## config.mk

```make
export PLATFORM = asap7
export DESIGN_NAME = rr_stream_arbiter_flat
export DESIGN_NICKNAME = d
export VERILOG_FILES = /design/src/rtl/rr_stream_arbiter_pkg.sv /design/src/rtl/rr_stream_arbiter_if.sv /design/src/rtl/rr_stream_arbiter_pick.sv /design/src/rtl/rr_stream_arbiter.sv /design/src/flat_wrapper.sv
export SDC_FILE = /design/constraint.sdc
export NUM_CORES = 1
export LEC_CHECK = 0
export CAP_MARGIN = 30
export CORE_MARGIN = 1
export CORE_UTILIZATION = 35
export CORNER = BC
export CTS_BUF_LIST = BUFx8_ASAP7_75t_R
export DETAILED_ROUTE_END_ITERATION = 12
export DONT_BUFFER_PORTS = 1
export PLACE_DENSITY = 0.49
export SYNTH_ARGS = -nofsm -noshare
export SYNTH_HDL_FRONTEND = slang
export SYNTH_SLANG_ARGS = --single-unit
export TNS_END_PERCENT = 5
```

## constraint.sdc

```tcl
# times in ps, capacitances in fF
create_clock -name clk -period 230 [get_ports clk]
set_input_delay 0 -clock clk [delete_from_list [all_inputs] [get_ports clk]]
set_output_delay 0 -clock clk [all_outputs]
set_load 5 [all_outputs]
```

## src/rtl/rr_stream_arbiter_pkg.sv

```systemverilog
// Shared definitions for the round-robin stream arbiter: size defaults,
// ID width helper and the packet-lock state type.
// No ports; imported by rr_pick, rr_stream_arbiter_if and rr_stream_arbiter.
package rr_stream_arbiter_pkg;

  localparam int NUM_REQ_DEF    = 4;
  localparam int DATA_WIDTH_DEF = 8;

  typedef enum logic {
    UNLOCKED = 1'b0,
    LOCKED   = 1'b1
  } lock_state_t;

  // A single requester still needs a 1-bit ID field.
  function automatic int id_width(input int n);
    int w;
    w = $clog2(n);
    return (w < 1) ? 1 : w;
  endfunction

endpackage

```

## src/rtl/rr_stream_arbiter_if.sv

```systemverilog
// Bundle of requester-side and downstream-side handshake signals.
// Ports: req_valid/req_ready/req_data (N streams), out_valid/out_ready/out_data/out_id.
// Optional req_last (packet-end marker) exists only with RR_STREAM_ARBITER_LOCK_EN.
interface rr_stream_arbiter_if
  import rr_stream_arbiter_pkg::*;
#(
  parameter int NUM_REQ    = NUM_REQ_DEF,
  parameter int DATA_WIDTH = DATA_WIDTH_DEF,
  parameter int ID_WIDTH   = id_width(NUM_REQ)
);

  logic [NUM_REQ-1:0]            req_valid;
  logic [NUM_REQ-1:0]            req_ready;
  logic [NUM_REQ*DATA_WIDTH-1:0] req_data;
`ifdef RR_STREAM_ARBITER_LOCK_EN
  logic [NUM_REQ-1:0]            req_last;
`endif
  logic                          out_valid;
  logic                          out_ready;
  logic [DATA_WIDTH-1:0]         out_data;
  logic [ID_WIDTH-1:0]           out_id;

`ifdef RR_STREAM_ARBITER_LOCK_EN
  // Arbiter view.
  modport slave (
    input  req_valid, req_data, req_last, out_ready,
    output req_ready, out_valid, out_data, out_id
  );
  // Environment view (requesters plus downstream consumer).
  modport master (
    output req_valid, req_data, req_last, out_ready,
    input  req_ready, out_valid, out_data, out_id
  );
`else
  modport slave (
    input  req_valid, req_data, out_ready,
    output req_ready, out_valid, out_data, out_id
  );
  modport master (
    output req_valid, req_data, out_ready,
    input  req_ready, out_valid, out_data, out_id
  );
`endif

endinterface

```

## src/rtl/rr_stream_arbiter_pick.sv

```systemverilog
// Combinational round-robin priority search starting at rr_ptr.
// Latency: 0 cycles. Backpressure: none, pure function of req and rr_ptr.
// Ports: req (valid vector), rr_ptr (search start) -> grant (one-hot), idx, any_valid.
module rr_pick
  import rr_stream_arbiter_pkg::*;
#(
  parameter int NUM_REQ  = NUM_REQ_DEF,
  parameter int ID_WIDTH = id_width(NUM_REQ)
) (
  input  logic [NUM_REQ-1:0]  req,
  input  logic [ID_WIDTH-1:0] rr_ptr,
  output logic [NUM_REQ-1:0]  grant,
  output logic [ID_WIDTH-1:0] idx,
  output logic                any_valid
);

  logic [2*NUM_REQ-1:0] dbl;
  logic [2*NUM_REQ-1:0] rot;
  logic [NUM_REQ-1:0]   rot_req;
  logic [ID_WIDTH-1:0]  offset;
  logic [ID_WIDTH:0]    sum;

  always_comb begin
    // Doubling the vector turns the wrap-around into a plain right shift:
    // bit k of rot_req is requester (rr_ptr + k) mod NUM_REQ.
    dbl       = {req, req};
    rot       = dbl >> rr_ptr;
    rot_req   = rot[NUM_REQ-1:0];
    any_valid = 1'b0;
    offset    = '0;
    for (int k = 0; k < NUM_REQ; k++) begin
      if (!any_valid && rot_req[k]) begin
        any_valid = 1'b1;
        offset    = ID_WIDTH'(k);
      end
    end
    sum = {1'b0, rr_ptr} + {1'b0, offset};
    if (sum >= (ID_WIDTH+1)'(NUM_REQ)) begin
      sum = sum - (ID_WIDTH+1)'(NUM_REQ);
    end
    idx   = any_valid ? sum[ID_WIDTH-1:0] : '0;
    grant = any_valid ? (NUM_REQ'(1) << idx) : '0;
  end

endmodule

```

## src/rtl/rr_stream_arbiter.sv

```systemverilog
// N-to-1 round-robin arbiter feeding one registered valid/ready output stage.
// Latency: 1 cycle from requester handshake to out_valid; full throughput.
// Backpressure: req_ready is all-zero while the stage is full and out_ready=0.
// Ports: clk, rst (sync, active-high), bus (rr_stream_arbiter_if.slave).
// Optional RR_STREAM_ARBITER_LOCK_EN: req_last holds the grant on one
// requester until its packet-end beat.
module rr_stream_arbiter
  import rr_stream_arbiter_pkg::*;
#(
  parameter int NUM_REQ    = NUM_REQ_DEF,
  parameter int DATA_WIDTH = DATA_WIDTH_DEF
) (
  input  logic                 clk,
  input  logic                 rst,
  rr_stream_arbiter_if.slave   bus
);

  localparam int ID_WIDTH = id_width(NUM_REQ);

  logic [ID_WIDTH-1:0]   rr_ptr;
  logic [ID_WIDTH-1:0]   win_idx;
  logic [ID_WIDTH-1:0]   next_ptr;
  logic [NUM_REQ-1:0]    pick_req;
  logic [NUM_REQ-1:0]    grant;
  logic                  any_valid;
  logic                  can_accept;
  logic                  handshake;
  logic                  out_valid_q;
  logic [DATA_WIDTH-1:0] out_data_q;
  logic [ID_WIDTH-1:0]   out_id_q;

`ifdef RR_STREAM_ARBITER_LOCK_EN
  lock_state_t           lock_state;
  logic [ID_WIDTH-1:0]   lock_id;

  // While locked, only the owning requester is visible to the search, so the
  // grant stays put even if that requester is momentarily idle.
  always_comb begin
    pick_req = bus.req_valid;
    if (lock_state == LOCKED) begin
      pick_req = bus.req_valid & (NUM_REQ'(1) << lock_id);
    end
  end
`else
  assign pick_req = bus.req_valid;
`endif

  rr_pick #(
    .NUM_REQ  (NUM_REQ),
    .ID_WIDTH (ID_WIDTH)
  ) u_pick (
    .req       (pick_req),
    .rr_ptr    (rr_ptr),
    .grant     (grant),
    .idx       (win_idx),
    .any_valid (any_valid)
  );

  assign can_accept    = ~out_valid_q | bus.out_ready;
  assign bus.req_ready = (rst || !can_accept) ? '0 : grant;
  assign handshake     = any_valid & can_accept & ~rst;
  assign next_ptr      = (win_idx == ID_WIDTH'(NUM_REQ - 1)) ? '0 : win_idx + ID_WIDTH'(1);

  always_ff @(posedge clk) begin
    if (rst) begin
      out_valid_q <= 1'b0;
      out_data_q  <= '0;
      out_id_q    <= '0;
      rr_ptr      <= '0;
`ifdef RR_STREAM_ARBITER_LOCK_EN
      lock_state  <= UNLOCKED;
      lock_id     <= '0;
`endif
    end else if (handshake) begin
      // A new beat overwrites a draining one, so back-to-back has no bubble.
      out_valid_q <= 1'b1;
      out_data_q  <= bus.req_data[int'(win_idx)*DATA_WIDTH +: DATA_WIDTH];
      out_id_q    <= win_idx;
`ifdef RR_STREAM_ARBITER_LOCK_EN
      if (bus.req_last[win_idx]) begin
        lock_state <= UNLOCKED;
        rr_ptr     <= next_ptr;
      end else begin
        lock_state <= LOCKED;
        lock_id    <= win_idx;
      end
`else
      rr_ptr      <= next_ptr;
`endif
    end else if (bus.out_ready) begin
      out_valid_q <= 1'b0;
    end
  end

  assign bus.out_valid = out_valid_q;
  assign bus.out_data  = out_data_q;
  assign bus.out_id    = out_id_q;

endmodule

```

## src/flat_wrapper.sv

```systemverilog
// flat-port wrapper written by rule: the top's interface ports become plain ports
module rr_stream_arbiter_flat import rr_stream_arbiter_pkg::*;
#(
  parameter int NUM_REQ    = NUM_REQ_DEF,
  parameter int DATA_WIDTH = DATA_WIDTH_DEF
)
  (clk, rst, bus_req_valid, bus_req_data, bus_out_ready, bus_req_ready, bus_out_valid, bus_out_data, bus_out_id);
  rr_stream_arbiter_if #(.NUM_REQ(NUM_REQ), .DATA_WIDTH(DATA_WIDTH)) bus_i ();
  input  logic clk;
  input  logic rst;
  input wire logic [$bits(bus_i.req_valid)-1:0] bus_req_valid;
  input wire logic [$bits(bus_i.req_data)-1:0] bus_req_data;
  input wire logic [$bits(bus_i.out_ready)-1:0] bus_out_ready;
  output wire logic [$bits(bus_i.req_ready)-1:0] bus_req_ready;
  output wire logic [$bits(bus_i.out_valid)-1:0] bus_out_valid;
  output wire logic [$bits(bus_i.out_data)-1:0] bus_out_data;
  output wire logic [$bits(bus_i.out_id)-1:0] bus_out_id;
  assign bus_i.req_valid = bus_req_valid;
  assign bus_i.req_data = bus_req_data;
  assign bus_i.out_ready = bus_out_ready;
  assign bus_req_ready = bus_i.req_ready;
  assign bus_out_valid = bus_i.out_valid;
  assign bus_out_data = bus_i.out_data;
  assign bus_out_id = bus_i.out_id;
  rr_stream_arbiter #(.NUM_REQ(NUM_REQ), .DATA_WIDTH(DATA_WIDTH)) u_core (.clk(clk), .rst(rst), .bus(bus_i));
endmodule
```

# Word-level counts from Yosys, hierarchy flattened
# Index checks and enable logic that the tools add are counted.
[classes]
add_sub_neg = 3
order_cmp = 1
eq_ne = 1
shifts = 3
muxes = 14
bitwise = 5
n_reduce_logical = 9
[op_table]
columns = ["cell", "n"]
rows = [
  ["32-bit by 6-bit variable part select with 8-bit output", 1],
  ["2-bit two-way mux", 5],
  ["4-bit two-way mux", 2],
  ["8-bit by 2-bit >> shifter with 4-bit output", 1],
  ["1-bit two-way mux", 7],
  ["1-bit logical NOT", 4],
  ["1-bit by 2-bit left shift with 4-bit output, first input constant", 1],
  ["2-bit by 2-bit adder with 3-bit output", 1],
  ["3-bit >= comparator, second input constant", 1],
  ["1-bit logical AND", 3],
  ["2-bit by 1-bit adder with 2-bit output, second input constant", 1],
  ["1-bit AND", 2],
  ["2-bit equality test, second input constant", 1],
  ["1-bit inverter", 2],
  ["2-bit nonzero test", 1],
  ["2-bit by 1-bit subtractor with 2-bit output, second input constant", 1],
  ["1-bit logical OR", 1],
  ["1-bit bitwise OR", 1],
]
[word_totals]
reg_bits = 13

# Longest topological paths before layout
# Gate-level depths: netlist (run 1).
[depth]
ltp_word = 18
ltp_mapped = 9
mapped_depth_nobuf = 6

# Modules after synthesis
# A second synthesis (run 1) with hierarchy kept.
[hier_totals]
cells_unflattened = 136
area_unflattened_um2 = 18.662
[by_module_without_submodules]
columns = ["mod", "instances", "cells_each", "area_per_inst_um2"]
rows = [
  ["rr_stream_arbiter", 1, 103, 15.134],
  ["rr_pick", 1, 33, 3.528],
]

# Least setup slack after synthesis (run 1)
# No wires, ideal clock.
[synth_path]
kind = "reg-to-reg"
from = "reg u_core.rr_ptr[1]"
to = "reg u_core.out_data_q[2], in the netlist u_core.bus.out_data[2]"
setup_time_ps = 15.2
t_arrival_ps = 176.7
slack_ps = 38.1
stages_incl_launch_ff = 10
path_buffers = 3
period_less_slack_ps = 191.9
cell_sequence = "DFFHQNx1 -> BUFx6f -> AND2x4 -> AO21x1 -> AO221x1 -> BUFx6f -> BUFx6f -> NOR2x1 -> OA21x2 -> OA31x2"
[synth_between]
elab_chain_cells = 16
elab_cells_between_ends = 22
[synth_lines]
columns = ["element", "line_no", "rtl"]
rows = [
  ["start: declaration", "rr_stream_arbiter.sv:20", "logic [ID_WIDTH-1:0] rr_ptr;"],
  ["start signal: assignment", "rr_stream_arbiter.sv:88", "rr_ptr <= next_ptr;"],
  ["8-bit by 2-bit >> shifter with 4-bit output", "rr_stream_arbiter_pick.sv:27", "rot = dbl >> rr_ptr;"],
  ["1-bit two-way mux", "rr_stream_arbiter_pick.sv:32", "if (!any_valid && rot_req[k]) begin"],
  ["1-bit logical NOT", "rr_stream_arbiter_pick.sv:32", ""],
  ["1-bit logical AND", "rr_stream_arbiter_pick.sv:32", ""],
  ["1-bit two-way mux", "rr_stream_arbiter_pick.sv:32", ""],
  ["1-bit logical NOT", "rr_stream_arbiter_pick.sv:32", ""],
  ["1-bit logical AND", "rr_stream_arbiter_pick.sv:32", ""],
  ["1-bit two-way mux", "rr_stream_arbiter_pick.sv:32", ""],
  ["1-bit logical NOT", "rr_stream_arbiter_pick.sv:32", ""],
  ["1-bit logical AND", "rr_stream_arbiter_pick.sv:32", ""],
  ["2-bit two-way mux", "rr_stream_arbiter_pick.sv:32", ""],
  ["2-bit by 2-bit adder with 3-bit output", "rr_stream_arbiter_pick.sv:37", "sum = {1'b0, rr_ptr} + {1'b0, offset};"],
  ["3-bit >= comparator or 2-bit by 1-bit subtractor with 2-bit output (tied branches)", "rr_stream_arbiter_pick.sv:38, rr_stream_arbiter_pick.sv:39", ""],
  ["2-bit two-way mux", "rr_stream_arbiter_pick.sv:38", "if (sum >= (ID_WIDTH+1)'(NUM_REQ)) begin"],
  ["2-bit two-way mux", "rr_stream_arbiter_pick.sv:41", "idx = any_valid ? sum[ID_WIDTH-1:0] : '0;"],
  ["32-bit by 6-bit variable part select with 8-bit output", "rr_stream_arbiter.sv:77", "out_data_q <= bus.req_data[int'(win_idx)*DATA_WIDTH +: DATA_WIDTH];"],
  ["end signal: assignment", "rr_stream_arbiter.sv:77", ""],
  ["end: declaration", "rr_stream_arbiter.sv:29", "logic [DATA_WIDTH-1:0] out_data_q;"],
]
# Several ways; a longest one is shown, not always the timed one.
# A chain may end at the register's enable or synchronous reset.

# Worst setup path after layout (run 1)
# Same ends and word-level chain as after synthesis.

==> results_dict.tcl, run 1 <==
set metrics [dict create \
    status "finished with violations" \
    violations "negative hold slack" \
    synth.largest_area_cell "DFFHQNx1" \
    setup_tns_ps 0 \
    area_delta_synth_final_pct 20.16 \
    holdWs_ps -0.1226 \
    synth_area_um2 18.08 \
    clock.fmax_mhz 4568 \
    diodes 0 \
    critPathMaxStageDelay_ps 53 \
    synth_area_leaders "DFFHQNx1 21%, INVx1 10%, OA31x2 9.7%, AOI221x1 9.0%, AO21x1 8.2%" \
    power.share.sequential_pct 27.6 \
    ys_ff_latch 13 \
    power_frac_comb_pct 50.6 \
    cts_buffers 3 \
    grt_pass1_wl_um 633 \
    synthTopCellsByCount "42 x INVx1, 17 x AO21x1, 13 x DFFHQNx1, 13 x OA21x2, 11 x NOR2x1" \
    design_area_um2 21.72 \
    switching_share_pct 36.60 \
    die_h_um 9.187 \
    p_int_uw 264.0 \
    dp_hpwl_um 311.6 \
    htreeDepth 1 \
    grt_overflow 0 \
    path_cells "BUFx3, NAND2x1, AO22x1, AOI22x1, AND2x2, AOI221x1, BUFx2, OA31x2, BUFx2" \
    fin_crit_sh_pct 95.18 \
    drive_gt1_share_pct 41.27 \
    power_density_nw_per_um2 19170 \
    maxCapViolations 0 \
    drt-initial-drc-count 6 \
    via_per_inst 5.963 \
    wl_m2_um 163 \
    critPathSlowestCell "DFFHQNx2" \
    core_um2 50.04 \
    p_leak_nw 11.54 \
    avgSynthCellArea_um2 0.1137 \
    synth.yosys.seq_area_share_pct 20.97 \
    endpoint_kind "register" \
    cp_max_fo 9 \
    num_rows 26 \
    fp.dieW_um 9.187 \
    instances_no_fill 241 \
    clkLatencyLatePin_ps 33 \
    grt_max_degree 26 \
    rsz0062_at_grt "no" \
    io_pins 54 \
    cts_root_buffer "BUFx8" \
    dieArea_um2 84.40 \
    postSynthCellCount 159 \
    worst_ep_required_time_ps 258 \
    ys_types 26 \
    synth_top_area_share_pct 20.97 \
    p_sw_uw 152.4 \
    final_max_slew_viol_count 0 \
    path_delay_family "compound AO/OA/AOI/OAI gates" \
    setup_violations 0 \
    grt_pass1_vias 1400 \
    crit_path_start_kind "register" \
    path_class "reg2reg" \
    drc 0 \
    wl_m4_um 39 \
    drtAntennaViolNets 0 \
    postLayoutCoreUtil_pct 43.41 \
    dp.cells 206 \
    grt_usage_pct 5.772 \
    wl_per_cell_um 1.697 \
    reg2reg_slack_ps 11 \
    fin_crit_ps 218.9 \
    vdd_drop_max_mv 3.328 \
    totalWireLength_um 409 \
    synth-async-reset-ratio_pct 0 \
    cts.sinks 13 \
    start_util_pct 36.13 \
    wl_m3_um 176 \
    cp.arrival_ps 247 \
    final_nets 229 \
    port_buffers 0 \
    yosysMostFrequentCell "INVx1" \
    cts_max_path_buffers 2 \
    cp_common_cell "BUFx2" \
    fin_skew_ps 0.8515 \
    placed_area_um2 18.78 \
    num_vias 1437 \
    clockPowerShare_pct 21.8 \
    hold_viol 1 \
    crit_buf_inv 3 \
    place_congestion 0.5131 \
    synth_nets 198 \
    drtPass1Iterations 2 \
    p_total_uw 416.4 \
    hold_path_class "in2reg" \
    synth_top_flop_cell "DFFHQNx1" \
    tightest_slew_ps 90.44 \
    yosysWarnings 1 \
    cts_tree "built" \
    slew_headroom_pct 71.74 \
    clk_pin_slew_worst_paths_ps 10 \
]
-- worst paths after layout --
check,to,cells past startpoint,from
max,u_core.bus.out_data[2],9,u_core.rr_ptr[1]
max reg2reg,u_core.bus.out_data[2],9,u_core.rr_ptr[1]
min,u_core.bus.out_data[6],4,bus_req_data[14]
min reg2reg,u_core.bus.out_id[0],1,u_core.bus.out_id[0]
-- cell type report --
class / count / area (µm²)
well taps: 52 / 1.516
fillers: 276 / 28.31
clock buffers: 3 / 0.5249
flip-flops and latches: 13 / 3.805
inverters: 43 / 1.910
clock inverters: 1 / 0.04374
multi-input cells: 95 / 11.24
repair buffers: 34 / 2.683
-- flip-flops by register name, summed over array words and instances, names as in the netlist --
register              cells
u_core.bus.out_data       8
u_core.bus.out_id         2
u_core.rr_ptr             2
u_core.bus.out_valid      1
-- cells by family after synthesis --
logic type	synth area share, %
and+or+nand+nor	20.08
buffers and inverters	16.85
AOI/OAI and AO/OA	42.10
DFF	20.97
-- per-layer routing --
layer  global-route usage [%]  up-vias  share of wire (%)
M4                      2.682       32                9.5
M7                          0        -                  0
M2                      11.90      728                 40
M5                      2.753        0                7.1
M1                          -      588                  -
M3                      10.93       89                 43
M6                          0        0                  0
-- stage by stage --
| stage | hold slack, ps | setup slack [ps] |
|---|---|---|
| after global placement | 11.35 | 23.01 |
| final | -0.1226 | 11.08 |
| after detailed placement | 11.62 | 19.10 |
| after global routing | 0.6732 | 6.639 |
| after CTS | 0.1267 | 5.207 |
| after floorplan | 10.66 | 38.11 |
-- worst reg2reg max path, stage by stage (launching register included) --
cell and delay (ps):
DFFHQNx2 53, BUFx3 20, NAND2x1 6, AO22x1 21, AOI22x1 14, AND2x2 32, AOI221x1 20, BUFx2 19
OA31x2 16, BUFx2 13
-- timing repair --
action                     CTS  global route
hold endpoints to repair    12             1
setup endpoints to repair    0             7
hold buffers                27             1
setup buffers                0             3
resized for setup            0             1
-- power groups by stage --
stage               sequential [mW]  combinational [mW]  clock, mW
global route                  0.115               0.219     0.0951
floorplan                     0.114               0.186          0
detailed placement            0.116               0.181          0
CTS                           0.114               0.203     0.0924
global placement              0.116               0.180          0
finish                        0.115               0.211     0.0908
-- cell usage in the layout (no fill, tap or decap), drive strengths merged, types with 2 or more instances in the layout --
master / count
INV: 44
BUF: 37
AO21: 17
OA21: 13
DFFHQN: 13
NOR2: 11
AND2: 10
AOI221: 8
OA31: 8
OR3: 5
OR2: 4
AND3: 4
NAND2: 4
AO22: 3
AO32: 2
OA211: 2
Note: power is estimated with default switching activity, not from simulation.
==> inputs of run 2 (changes only) <==
--- a/config.mk
+++ b/config.mk
@@ -6,13 +6,15 @@
 export NUM_CORES = 1
 export LEC_CHECK = 0
 export CAP_MARGIN = 30
+export CELL_PAD_IN_SITES_DETAIL_PLACEMENT = 1
+export CELL_PAD_IN_SITES_GLOBAL_PLACEMENT = 1
 export CORE_MARGIN = 1
 export CORE_UTILIZATION = 35
 export CORNER = BC
 export CTS_BUF_LIST = BUFx8_ASAP7_75t_R
 export DETAILED_ROUTE_END_ITERATION = 12
 export DONT_BUFFER_PORTS = 1
-export PLACE_DENSITY = 0.49
+export PLACE_DENSITY = 0.63
 export SYNTH_ARGS = -nofsm -noshare
 export SYNTH_HDL_FRONTEND = slang
 export SYNTH_SLANG_ARGS = --single-unit
==> results_dict.tcl, run 2 (synthesis results as in run 1) <==
set metrics [dict create \
    port_buffers 0 \
    fin_crit_ps 218.1 \
    wl_m2_um 186 \
    drtAntennaViolNets 0 \
    grt_overflow 0 \
    rsz0062_at_grt "no" \
    tightest_slew_ps 93.91 \
    cts_buffers 3 \
    cp.arrival_ps 247 \
    cts.sinks 13 \
    cp_max_fo 9 \
    totalWireLength_um 448 \
    wl_m3_um 188 \
    slew_headroom_pct 70.65 \
    p_total_uw 419.6 \
    cts_max_path_buffers 2 \
    setup_violations 0 \
    grt_max_degree 26 \
    htreeDepth 1 \
    wl_m4_um 41 \
    start_util_pct 36.13 \
    core_um2 50.04 \
    placed_area_um2 18.78 \
    drive_gt1_share_pct 41.05 \
    design_area_um2 21.75 \
    clk_pin_slew_worst_paths_ps 10 \
    p_leak_nw 11.54 \
    grt_pass1_wl_um 706 \
    via_per_inst 6.021 \
    maxCapViolations 0 \
    grt_usage_pct 6.539 \
    io_pins 54 \
    status "finished with violations" \
    endpoint_kind "register" \
    fillers 347 \
    fin_crit_sh_pct 94.82 \
    largest_reg_flops 8 \
    num_vias 1457 \
    worst_ep_required_time_ps 258 \
    setup_tns_ps 0 \
    postLayoutCoreUtil_pct 43.47 \
    dieArea_um2 84.40 \
    crit_path_start_kind "register" \
    drt-initial-drc-count 35 \
    vdd_drop_max_mv 3.387 \
    die_h_um 9.187 \
    final_cell_mix "43 x INVx1, 27 x BUFx2, 17 x AO21x1" \
    final_nets 230 \
    wl_per_cell_um 1.851 \
    final_max_slew_viol_count 0 \
    drc 0 \
    grt_pass1_vias 1448 \
    fin_skew_ps 0.9766 \
    cts_tree "built" \
    clkLatencyLatePin_ps 33 \
    pre_cts_slack_ps 23.77 \
    diodes 0 \
    place_congestion 0.5182 \
    worst_slack_ps 11.90 \
    hold_viol 1 \
    fp.dieW_um 9.187 \
    area_delta_synth_final_pct 20.32 \
    violations "negative hold slack" \
    hold_path_class "in2reg" \
    holdWs_ps -0.06836 \
    final_common_cell "INVx1" \
    drtPass1Iterations 4 \
    power_density_nw_per_um2 19290 \
    path_class "reg2reg" \
    dp_hpwl_um 339.4 \
    clock.fmax_mhz 4585 \
    num_rows 26 \
    cts_root_buffer "BUFx8" \
]
[run 2: changes by cell type in the layout (fill, tap and decap cells not counted), sizes merged]
| cell | before | now |
|---|---|---|
| BUF | 37 | 38 |
[run 2: per-layer routing]
metal  GRT usage, %  vias up  share of wire (%)
M7                0        -                  0
M6                0        0                  0
M5            3.654        0                6.9
M4            2.586       32                9.2
M3            11.44       84                 42
M2            14.47      751                 42
M1                -      590                  -
[run 2: cell type report]
cell class / instances / area (µm²) / area share (%)
clock buffer: 3 / 0.5249 / 2.413
clock inverter: 1 / 0.04374 / 0.2011
inverter: 43 / 1.910 / 8.780
multi-input combinational: 95 / 11.24 / 51.68
sequential: 13 / 3.791 / 17.43
tap: 52 / 1.516 / 6.970
timing repair buffer: 35 / 2.726 / 12.53
[run 2: report_power, final]
| part | internal, mW | switching [mW] |
|---|---|---|
| Clock | 0.0600 | 0.0319 |
| Sequential | 0.106 | 0.00785 |
| Combinational | 0.0989 | 0.115 |
[run 2: path summary, 6_finish.rpt]
kind	end	depth (start not counted)	slack (ps)	from
setup reg to reg	u_core.bus.out_data[0]	9	12	u_core.rr_ptr[1]
hold / removal	u_core.bus.out_data[4]	4	-0.07	bus_req_data[12]
hold reg to reg	u_core.bus.out_id[0]	1	37	u_core.bus.out_id[0]
setup / recovery	u_core.bus.out_data[0]	9	12	u_core.rr_ptr[1]
[run 2: what timing repair did]
action,CTS,global route
setup buffers,0,5
hold buffers,26,1
gates resized for setup,0,0
setup endpoints to repair,0,1
hold endpoints to repair,12,1
[run 2: stage by stage]
step | hold WS [ps] | cells
2_1_floorplan | 10.66 | 159
3_3_place_gp | 11.69 | 206
3_5_place_dp | 11.55 | 206
4_1_cts | 0.02671 | 236
5_1_grt | 0.1863 | 242
6_report | -0.06836 | 242
[run 2: worst max-delay path: stages, from the launching register on]
cell      delay (ps)
DFFHQNx1          53
BUFx3             23
NAND2x1            6
AO22x1            21
AOI22x1           13
AND2x2            30
AOI221x1          17
BUFx2             18
OA31x2            16
BUFx2             13
==> inputs of run 3 (changes only) <==
--- a/config.mk
+++ b/config.mk
@@ -9,12 +9,12 @@
 export CELL_PAD_IN_SITES_DETAIL_PLACEMENT = 1
 export CELL_PAD_IN_SITES_GLOBAL_PLACEMENT = 1
 export CORE_MARGIN = 1
-export CORE_UTILIZATION = 35
+export CORE_UTILIZATION = 48
 export CORNER = BC
 export CTS_BUF_LIST = BUFx8_ASAP7_75t_R
 export DETAILED_ROUTE_END_ITERATION = 12
 export DONT_BUFFER_PORTS = 1
-export PLACE_DENSITY = 0.63
+export PLACE_DENSITY = 0.82
 export SYNTH_ARGS = -nofsm -noshare
 export SYNTH_HDL_FRONTEND = slang
 export SYNTH_SLANG_ARGS = --single-unit
==> results_dict.tcl, run 3 (synthesis results as in run 1) <==
set metrics [dict create \
    status "complete, no violations" \
    rsz0062_at_grt "no" \
    final_cell_mix "43 x INVx1, 30 x BUFx2, 17 x AO21x1" \
    cp_max_fo 9 \
    diodes 0 \
    dieArea_um2 66.21 \
    holdPathStages 4 \
    clkLatencyLatePin_ps 33 \
    clk_pin_slew_worst_paths_ps 10 \
    grt_overflow 0 \
    io_pins 54 \
    grt_usage_pct 8.507 \
    crit_buf_inv 3 \
    largest_reg_flops 8 \
    slew_headroom_pct 69.88 \
    hold_path_class "in2reg" \
    final_max_slew_viol_count 0 \
    p_leak_nw 11.93 \
    path_cells "BUFx3, OR3x1, AO32x1, NAND2x2, BUFx6f, OA21x2, BUFx2, OA31x2" \
    fin_crit_ps 226.3 \
    drt-initial-drc-count 17 \
    grt_max_degree 26 \
    fin_crit_sh_pct 98.38 \
    drtPass1Iterations 2 \
    cts_root_buffer "BUFx8" \
    wl_m2_um 170 \
    dp.cells 198 \
    cts_buffers 3 \
    drc 0 \
    setup_tns_ps 0 \
    maxCapViolations 0 \
    worst_ep_required_time_ps 255 \
    htreeDepth 1 \
    fp.dieW_um 8.137 \
    fin_skew_ps 1.085 \
    instances_no_fill 239 \
    drive_gt1_share_pct 42.56 \
    port_buffers 0 \
    cts_tree "built" \
    via_per_inst 6.590 \
    vdd_drop_max_mv 4.540 \
    grt_pass1_wl_um 713 \
    hold_viol 0 \
    wl_per_cell_um 2.096 \
    path_delay_family "compound AO/OA/AOI/OAI gates" \
    critPathMaxStageDelay_ps 52 \
    wl_m4_um 46 \
    area_delta_synth_final_pct 21.53 \
    cts_max_path_buffers 2 \
    clock.fmax_mhz 4419 \
    power_density_nw_per_um2 19500 \
    path_depth 8 \
    final_common_cell "INVx1" \
    endpoint_kind "register" \
    place_congestion 0.5206 \
    num_rows 22 \
    core_um2 36.25 \
    cts.sinks 13 \
    setup_violations 0 \
    grt_pass1_vias 1465 \
    drtAntennaViolNets 0 \
    start_util_pct 49.88 \
    totalWireLength_um 501 \
    num_vias 1575 \
    cts-resized-gates 0 \
    final_nets 235 \
    p_total_uw 428.5 \
    r2r_cells 8 \
    die_h_um 8.137 \
    crit_path_start_kind "register" \
    tightest_slew_ps 96.39 \
    wl_m3_um 244 \
    dp_hpwl_um 316.2 \
    path_class "reg2reg" \
    cp.arrival_ps 251 \
    critPathSlowestCell "DFFHQNx1" \
]
[run 3: path summary, 6_finish.rpt]
kind | from | endpoint | slack, ps
max reg2reg | u_core.rr_ptr[1] | u_core.bus.out_data[5] | 4
max | u_core.rr_ptr[1] | u_core.bus.out_data[5] | 4
min | bus_req_data[15] | u_core.bus.out_data[7] | 0.4
min reg2reg | u_core.bus.out_id[0] | u_core.bus.out_id[0] | 49
[run 3: timing repair]
action | 4_1_cts | 5_1_grt
hold endpoints to repair | 12 | 2
setup buffers | 0 | 7
hold buffers | 28 | 2
setup endpoints to repair | 0 | 2
[run 3: per-layer routing]
metal	GRT usage (%)	vias up	share of wire [%]
M1	-	600	-
M2	16.59	836	34
M3	17.55	103	49
M4	3.096	36	9.2
M5	4.288	0	7.6
M6	0	0	0
M7	0	-	0
[run 3: layout make-up]
class                      count  area, µm²
clock buffer                   3     0.5249
clock inverter                 1    0.04374
fill                         301      14.27
inverter                      43      1.910
multi-input combinational     95      11.24
sequential                    13      3.791
tap                           44      1.283
timing repair buffer          40      3.178
[run 3: worst register-to-register path: stages (launching register included)]
cell and delay [ps]:
DFFHQNx1 52, BUFx3 24, OR3x1 19, AO32x1 30, NAND2x2 23, BUFx6f 20, OA21x2 17, BUFx2 14
OA31x2 18
[run 3: power by group]
part	switching, mW	total, mW	internal (mW)
Clock	0.0317	0.0917	0.0600
Sequential	0.00786	0.114	0.106
Combinational	0.120	0.223	0.103
Total	0.160	0.429	0.269
[run 3: per-stage QoR]
stage | hold slack (ps) | area [µm²] | util (%) | setup WS [ps]
after floorplan | 10.66 | 18.08 | - | 38.11
after global placement | 11.57 | 18.55 | 51.17 | 17.98
after detailed placement | 11.82 | 18.55 | 51.17 | 14.34
after CTS | 0.09650 | 21.16 | 58.37 | 0.9781
after global routing | 0.8068 | 21.97 | 60.62 | 0.5156
final | 0.4498 | 21.97 | 60.62 | 3.727
